File: config.mk
export PLATFORM = asap7
export DESIGN_NAME = rr_chan_sequencer
export DESIGN_NICKNAME = d
export VERILOG_FILES = /design/src/rtl/rr_chan_sequencer.sv
export SDC_FILE = /design/constraint.sdc
export NUM_CORES = 1
export LEC_CHECK = 0
export CAP_MARGIN = 20
export CELL_PAD_IN_SITES_DETAIL_PLACEMENT = 0
export CELL_PAD_IN_SITES_GLOBAL_PLACEMENT = 1
export CORE_UTILIZATION = 45
export CORNER = BC
export CTS_BUF_LIST = BUFx8_ASAP7_75t_R
export CTS_CLUSTER_DIAMETER = 8
export DETAILED_ROUTE_END_ITERATION = 8
export DONT_BUFFER_PORTS = 1
export HOLD_SLACK_MARGIN = 15.0
export PLACE_DENSITY = 0.83
export SYNTH_ARGS = -nofsm -noshare
export SYNTH_HDL_FRONTEND = slang
export SYNTH_SLANG_ARGS = --single-unit
File: constraint.sdc
# times in ps, capacitances in fF
create_clock -name clk -period 165 [get_ports clk]
set_input_delay 0 -clock clk [delete_from_list [all_inputs] [get_ports clk]]
set_output_delay 0 -clock clk [all_outputs]
set_load 1 [all_outputs]
File: src/rtl/rr_chan_sequencer.sv
// Round-robin channel sequencer placed in front of the receiver data MUX.
// It collects per-channel burst-ready strobes and grants one channel at a
// time. For each burst it steps the MUX select and word index, captures every
// MUX word and hands it downstream over a valid/ready handshake. It pulses
// ack for the channel once the whole burst has been delivered.
module rr_chan_sequencer #(
  parameter int SEL   = 4,
  parameter int WIDTH = 24,
  parameter int WORDS = 2
) (
  input  logic                       clk,
  input  logic                       rst_n,
  input  logic [SEL-1:0]             req,
  output logic [$clog2(SEL)-1:0]     sel,
  output logic [$clog2(WORDS):0]     word_idx,
  input  logic [WIDTH-1:0]           mux_out,
  output logic [WIDTH-1:0]           out_data,
  output logic                       out_valid,
  input  logic                       out_ready,
  output logic [SEL-1:0]             ack,
  output logic [SEL-1:0]             overrun,
  output logic                       busy
);

  localparam int SEL_W = $clog2(SEL);
  localparam int IDX_W = $clog2(WORDS) + 1;

  localparam logic [1:0] ST_IDLE  = 2'd0;
  localparam logic [1:0] ST_SETUP = 2'd1;
  localparam logic [1:0] ST_XFER  = 2'd2;

  logic [1:0]       state;
  logic [SEL-1:0]   pending;
  logic [SEL_W-1:0] ptr;

  logic [SEL_W-1:0] grant_idx;
  logic             grant_found;
  logic             handshake;
  logic             last_word;
  logic [SEL-1:0]   clear_vec;

  assign handshake = (state == ST_XFER) && out_valid && out_ready;
  assign last_word = (word_idx == IDX_W'(WORDS - 1));
  // The granted channel's pending bit drops on the same edge that raises its ack.
  assign clear_vec = (handshake && last_word) ? (SEL'(1) << sel) : '0;
  assign busy      = (state != ST_IDLE);

  // Search upward from ptr (wrapping) for the first pending channel.
  always_comb begin
    logic [SEL_W-1:0] cand;
    // NOTE: every variable gets a value before any conditional logic, so no latch is inferred.
    grant_found = 1'b0;
    grant_idx   = '0;
    cand        = '0;
    for (int i = 0; i < SEL; i++) begin
      cand = SEL_W'((int'(ptr) + i) % SEL);
      if (!grant_found && pending[cand]) begin
        grant_found = 1'b1;
        grant_idx   = cand;
      end
    end
  end

  // Track pending bursts and flag a sticky overrun on a strobe for a channel that is still waiting.
  always_ff @(posedge clk or negedge rst_n) begin
    if (!rst_n) begin
      pending <= '0;
      overrun <= '0;
    end else begin
      // NOTE: registered state uses non-blocking assignments so that every flop samples pre-edge values.
      // A fresh req wins over the clear, so a strobe in the completing cycle starts a new burst.
      pending <= (pending & ~clear_vec) | req;
      overrun <= overrun | (req & pending & ~clear_vec);
    end
  end

  // Sequence IDLE -> SETUP -> XFER, capturing one MUX word for each SETUP.
  always_ff @(posedge clk or negedge rst_n) begin
    if (!rst_n) begin
      state     <= ST_IDLE;
      sel       <= '0;
      word_idx  <= '0;
      out_data  <= '0;
      out_valid <= 1'b0;
      ack       <= '0;
      ptr       <= '0;
    end else begin
      ack <= '0;
      case (state)
        ST_IDLE: begin
          if (grant_found) begin
            sel      <= grant_idx;
            word_idx <= '0;
            state    <= ST_SETUP;
          end
        end
        ST_SETUP: begin
          // sel/word_idx have been stable for a full cycle, so the MUX output has settled.
          out_data  <= mux_out;
          out_valid <= 1'b1;
          state     <= ST_XFER;
        end
        ST_XFER: begin
          if (handshake) begin
            out_valid <= 1'b0;
            if (!last_word) begin
              word_idx <= word_idx + IDX_W'(1);
              state    <= ST_SETUP;
            end else begin
              ack   <= SEL'(1) << sel;
              ptr   <= (sel == SEL_W'(SEL - 1)) ? '0 : sel + SEL_W'(1);
              state <= ST_IDLE;
            end
          end
        end
        default: state <= ST_IDLE;
      endcase
    end
  end

endmodule

==> flow_metrics.env, run 1 <==
export IMPL_status="finished, final reports clean"
export IMPL_finalHoldViolCount=0
export IMPL_ys_warn_count=1
export IMPL_grt_max_degree=46
export IMPL_seq_area_frac_synth_pct=56.55
export IMPL_clkTransAtPathRegs_ps=13
export IMPL_critPathLaunchType="flop"
export IMPL_clk_path_buf_depth=2
export IMPL_min_period_ps=161.1
export IMPL_hpwl_um=421.8
export IMPL_relSlewSlack_pct=52.25
export IMPL_swShare_pct=36.01
export IMPL_synth_area_per_cell_um2=0.1457
export IMPL_slew_viol_final=0
export IMPL_synth_top_area_cell="DFFASRHQNx1"
export IMPL_cts_sinks=45
export IMPL_critPathKind="reg -> reg"
export IMPL_yosys_register_bits=45
export IMPL_cts_resized=0
export IMPL_path_max_fanout=30
export IMPL_final_cells=442
export IMPL_numPortBuffers=0
export IMPL_cts_tree="done"
export IMPL_final_cell_mix="BUFx2 (119), INVx1 (46), DFFASRHQNx1 (45), TIEHIx1 (45), AO21x1 (30)"
export IMPL_combPwrFrac_pct=50.1
export IMPL_synth_area_leaders="DFFASRHQNx1 (57%), AO21x1 (8.7%), AND3x1 (7.0%)"
export IMPL_layout_commonest_cell="BUFx2"
export IMPL_grt_pass1_vias=2354
export IMPL_clkPwrFrac_pct=14.5
export IMPL_rsz0062_at_grt="no"
export IMPL_syn_cell_area_um2=30.17
export IMPL_die_h_um=10.19
export IMPL_hp_class="in -> async"
export IMPL_fin_setup_tns_ps=0
export IMPL_start_util_pct=45.67
export IMPL_setup_viol=0
export IMPL_drv_cap=0
export IMPL_power_density_mw_per_mm2=42870
export IMPL_cts_buffers=5
export IMPL_die_w_um=10.19
export IMPL_drtIter0Drc=73
export IMPL_routabilityCongestion=0.5457
export IMPL_area_growth_pct=46.54
export IMPL_vias=2494
export IMPL_ant_nets=0
export IMPL_dieArea_um2=103.8
export IMPL_cts_htree_levels=2
export IMPL_diodes=0
export IMPL_cts_setup_buffers=0
export IMPL_grt_use_total_pct=8.392
export IMPL_wirelength_um=693
export IMPL_grt_overflow_total=0
export IMPL_viasPerCell=5.643
export IMPL_skew_ps=1.756
export IMPL_switching_power_mw=0.6824
export IMPL_placed_cells=315
export IMPL_synth_cells=207
export IMPL_leakagePower_nw=21.65
export IMPL_fmax_mhz=6207
export IMPL_synth_top_area_share_pct=56.55
export IMPL_drc=0
export IMPL_synth_cell_types=25
export IMPL_p_int_mw=1.213
export IMPL_vdd_drop_max_mv=12.24
export IMPL_cts_root_buffer_cell="BUFx8"
export IMPL_endpoint_kind="flop"
export IMPL_wire_per_inst_um=1.568
export IMPL_clk_latency_ps=36
export IMPL_fp_row_count=30
export IMPL_worstMarginPinSlew_ps=152.8
export IMPL_first_pass_iters=4
export IMPL_ioPinCount=69
export IMPL_period_share_pct=97.64
export IMPL_nets=412
export IMPL_required_ps=188
export IMPL_grt_pass1_wl_um=1089
export IMPL_worstPathArrival_ps=184
export IMPL_core_um2=66.05
export IMPL_layout_drive_gt1_share_pct=45.29
export IMPL_seqPwrFrac_pct=35.5
-- area by class of cell --
type	count	area (um^2)
clock inverters	3	0.1312
inverters	45	2.027
fillers	320	21.84
flip-flops and latches	45	17.06
well taps	60	1.750
repair buffers	132	10.05
tie cells	45	1.968
multi-input cells	107	10.35
clock buffers	5	0.8748
-- path summary, 6_finish.rpt --
path,slack [ps],to,cells past startpoint,start
worst max-delay path,4,out_data[20],4,state[1]
worst min-delay path,11,out_data[4],3,rst_n
worst max register to register,4,out_data[20],4,state[1]
worst min register to register,40,word_idx[0],1,word_idx[0]
max in group asynchronous,121,pending[3],3,rst_n
min in group clk,15,pending[0],5,req[0]
-- registers in the layout, summed over array words and instances (netlist names) --
name	flops
out_data	24
state	2
sel	2
word_idx	2
ptr	2
out_valid	1
pending	4
ack	4
overrun	4
-- per-stage QoR --
step                      worst slack, ps  hold slack, ps  power (mW)  instance area, um^2  utilization, %
after floorplan                   0.09082          -16.90       1.343                32.09               -
after global placement              10.77          -16.14       1.456                34.53           52.27
after detailed placement            9.550          -16.08       1.465                34.53           52.27
after CTS                           7.238          -3.056       1.876                42.89           64.94
after global routing               0.8539           15.47       1.957                44.21           66.93
final                               3.896           10.53       1.895                44.21           66.93
-- cell usage after synthesis --
library cell / instances
AOI211x1: 1
INVx2: 1
NOR2x1: 2
BUFx3: 2
AO22x1: 1
OR2x2: 5
TIEHIx1: 1
AND3x1: 24
INVx4: 1
OA211x2: 3
BUFx2: 7
INVx1: 43
AND2x2: 5
NAND2x1: 6
XOR2x2: 1
AO21x2: 4
AO21x1: 30
NOR2x2: 4
DFFASRHQNx1: 45
OA21x2: 7
AOI22x1: 1
OAI21x1: 3
OR3x1: 4
AND4x1: 1
AND4x2: 5
-- power groups by stage --
stage	logic (mW)	registers, mW	clock network, mW
final	0.949	0.672	0.274
after global routing	0.992	0.679	0.286
after detailed placement	0.787	0.678	0
after floorplan	0.662	0.681	0
after CTS	0.928	0.671	0.277
after global placement	0.781	0.675	0
-- what timing repair did --
item	CTS	global route
endpoints found under the hold margin	88	14
hold buffers	101	18
endpoints found under the setup margin	0	0
-- worst max-delay path: stages, from the launching register on --
cell and delay (ps):
DFFASRHQNx1 53, BUFx6f 24, NAND2x1 20, BUFx6f 20
AO21x1 18
-- cell families (layout without fill, tap and decap cells) --
group                     Yosys count  in the layout  share of synthesized area, %
AOI/OAI and AO/OA                  50             50                         16.24
xor gates and xnor gates            1              1                        0.5317
buffers and inverters              54            185                         8.990
DFF                                45             45                         56.55
other                               1             45                        0.1450
and+or+nand+nor                    56             56                         17.54
-- layer usage --
metal	track usage, %	wire length (um)	vias up
M2	17.04	232	1301
M6	0	0	0
M3	17.59	343	182
M1	-	-	964
M5	2.939	38	0
M4	3.468	78	47
M7	0	0	-
Note: power is estimated with default switching activity, not from simulation.
==> run 2: changes to the inputs <==
--- a/config.mk
+++ b/config.mk
@@ -5,8 +5,8 @@
 export SDC_FILE = /design/constraint.sdc
 export NUM_CORES = 1
 export LEC_CHECK = 0
-export CAP_MARGIN = 20
-export CELL_PAD_IN_SITES_DETAIL_PLACEMENT = 0
+export CAP_MARGIN = 25
+export CELL_PAD_IN_SITES_DETAIL_PLACEMENT = 1
 export CELL_PAD_IN_SITES_GLOBAL_PLACEMENT = 1
 export CORE_UTILIZATION = 45
 export CORNER = BC
==> flow_metrics.env, run 2 (synthesis results as in run 1) <==
export IMPL_cts_tree="done"
export IMPL_hold_path_startpoint="req[3]"
export IMPL_max_stage_delay_ps=53
export IMPL_layout_drive_gt1_share_pct=45.93
export IMPL_wire_per_inst_um=2.333
export IMPL_grt_use_total_pct=10.22
export IMPL_wirelength_um=1029
export IMPL_hpwl_um=459.9
export IMPL_cts_setup_buffers=0
export IMPL_dieArea_um2=103.8
export IMPL_violations="negative setup slack"
export IMPL_critPathLaunchType="flop"
export IMPL_path_max_fanout=30
export IMPL_r2r_end="out_data[13]"
export IMPL_vias=2829
export IMPL_endpoint_kind="flop"
export IMPL_dr_wl_m3_um=522
export IMPL_leakagePower_nw=21.78
export IMPL_nets=412
export IMPL_cts_htree_levels=2
export IMPL_setup_viol=21
export IMPL_routabilityCongestion=0.5457
export IMPL_start_util_pct=45.67
export IMPL_vdd_drop_max_mv=9.085
export IMPL_clkTransAtPathRegs_ps=14
export IMPL_first_pass_iters=3
export IMPL_viasPerCell=6.415
export IMPL_grt_max_degree=46
export IMPL_drtIter0Drc=69
export IMPL_min_path_cells=5
export IMPL_layout_commonest_cell="BUFx2"
export IMPL_slowest_stage="DFFASRHQNx1"
export IMPL_critPathKind="reg -> reg"
export IMPL_slew_viol_final=0
export IMPL_crit_path_cell_trace="BUFx6f > NAND2x1 > BUFx6f > AO21x1"
export IMPL_fp_row_count=30
export IMPL_skew_ps=2.222
export IMPL_finalHoldViolCount=0
export IMPL_required_ps=189
export IMPL_fin_setup_tns_ps=-121.1
export IMPL_wl_m2_um=306
export IMPL_r2r_cells=4
export IMPL_fmax_mhz=5735
export IMPL_die_w_um=10.19
export IMPL_power_total_mw=1.983
export IMPL_largest_register_ffs=24
export IMPL_ant_nets=0
export IMPL_cts_root_buffer_cell="BUFx8"
export IMPL_ioPinCount=69
export IMPL_nFillCells=556
export IMPL_cts_sinks=45
export IMPL_clk_path_buf_depth=2
export IMPL_power_density_mw_per_mm2=44760
export IMPL_timing_hold_ws_ps=14.73
export IMPL_worstMarginPinSlew_ps=150.9
export IMPL_die_h_um=10.19
export IMPL_worst_slack_ps=-9.379
export IMPL_r2r_slack_ps=-9
export IMPL_r2r_start="state[1]"
export IMPL_drv_cap=0
export IMPL_m4_wirelength_um=139
export IMPL_numPortBuffers=0
export IMPL_status="finished, violations left"
export IMPL_cts_buffers=5
export IMPL_grt_pass1_wl_um=1312
export IMPL_period_share_pct=105.7
export IMPL_cp_common_cell="BUFx6f"
export IMPL_final_cell_mix="BUFx2 (119), DFFASRHQNx1 (45), TIEHIx1 (45), INVx1 (43), AO21x1 (30)"
export IMPL_clk_latency_ps=37
export IMPL_diodes=0
export IMPL_area_growth_pct=46.88
export IMPL_top_register="out_data"
export IMPL_relSlewSlack_pct=52.84
export IMPL_placed_cells=315
export IMPL_final_cells=441
export IMPL_worstPathArrival_ps=198
export IMPL_min_period_ps=174.4
export IMPL_drc=0
export IMPL_grt_pass1_vias=2572
export IMPL_core_um2=66.05
export IMPL_grt_overflow_total=0
export IMPL_hp_class="in -> reg"
export IMPL_hold_path_end="pending[3]"
==> run 2: cell count changes in the layout (fill, tap and decap cells not counted) <==
| cell | before | now |
|---|---|---|
| INVx1 | 46 | 43 |
| BUFx8 | 5 | 6 |
| INVx2 | 1 | 2 |
==> run 2: worst max path at each step <==
| stage | from | to | slack (ps) | cells after the start |
|---|---|---|---|---|
| floorplan | state[1] | overrun[1] | 0.09 | 5 |
| global placement | state[1] | overrun[2] | 11 | 5 |
| detailed placement | state[1] | overrun[2] | 10 | 5 |
| CTS | state[1] | overrun[0] | 8 | 5 |
| global route | state[1] | out_data[13] | -10 | 4 |
| finish | state[1] | out_data[13] | -9 | 4 |
==> run 2: timing repair <==
item                                    in CTS  in global routing
hold buffers                               101                 18
gates resized for setup                      0                  1
endpoints found under the setup margin       0                  2
endpoints found under the hold margin       88                 15
==> run 2: metal layers <==
metal	track usage, %	part of all wire, %	vias up
M1	-	-	963
M2	20.66	30	1529
M3	22.63	51	278
M4	3.669	14	59
M5	2.645	5.9	0
M6	0	0	0
M7	0	0	-
==> run 2: cell type report <==
class	instances	area, um^2	share of cell area, %
inverter	45	2.041	4.607
clock inverter	1	0.04374	0.09872
tie	45	1.968	4.442
clock buffer	6	1.050	2.369
multi-input combinational	107	10.35	23.36
tap	60	1.750	3.949
sequential	45	17.06	38.50
timing repair buffer	132	10.05	22.67
==> run 2: worst max-delay path, delay by kind of cell, from the launching register on <==
kind	cells	cell delay [ps]
compound gates	1	20
buf+inv	2	47
flops	1	53
simple gates	1	24
==> run 2: metrics by stage <==
step                      util [%]  area [um^2]  setup WS (ps)
after floorplan                  -        32.09        0.09082
after global placement       52.27        34.53          10.77
after detailed placement     52.27        34.53          9.604
after CTS                    65.08        42.98          7.703
after global routing         67.09        44.31         -9.750
final                        67.09        44.31         -9.379
==> run 2: report_power, final <==
group | internal (mW) | leakage [nW] | switching, mW
clock network | 0.166 | 0.930 | 0.140
registers | 0.599 | 5.24 | 0.0832
logic | 0.473 | 15.6 | 0.522
total | 1.24 | 21.8 | 0.745
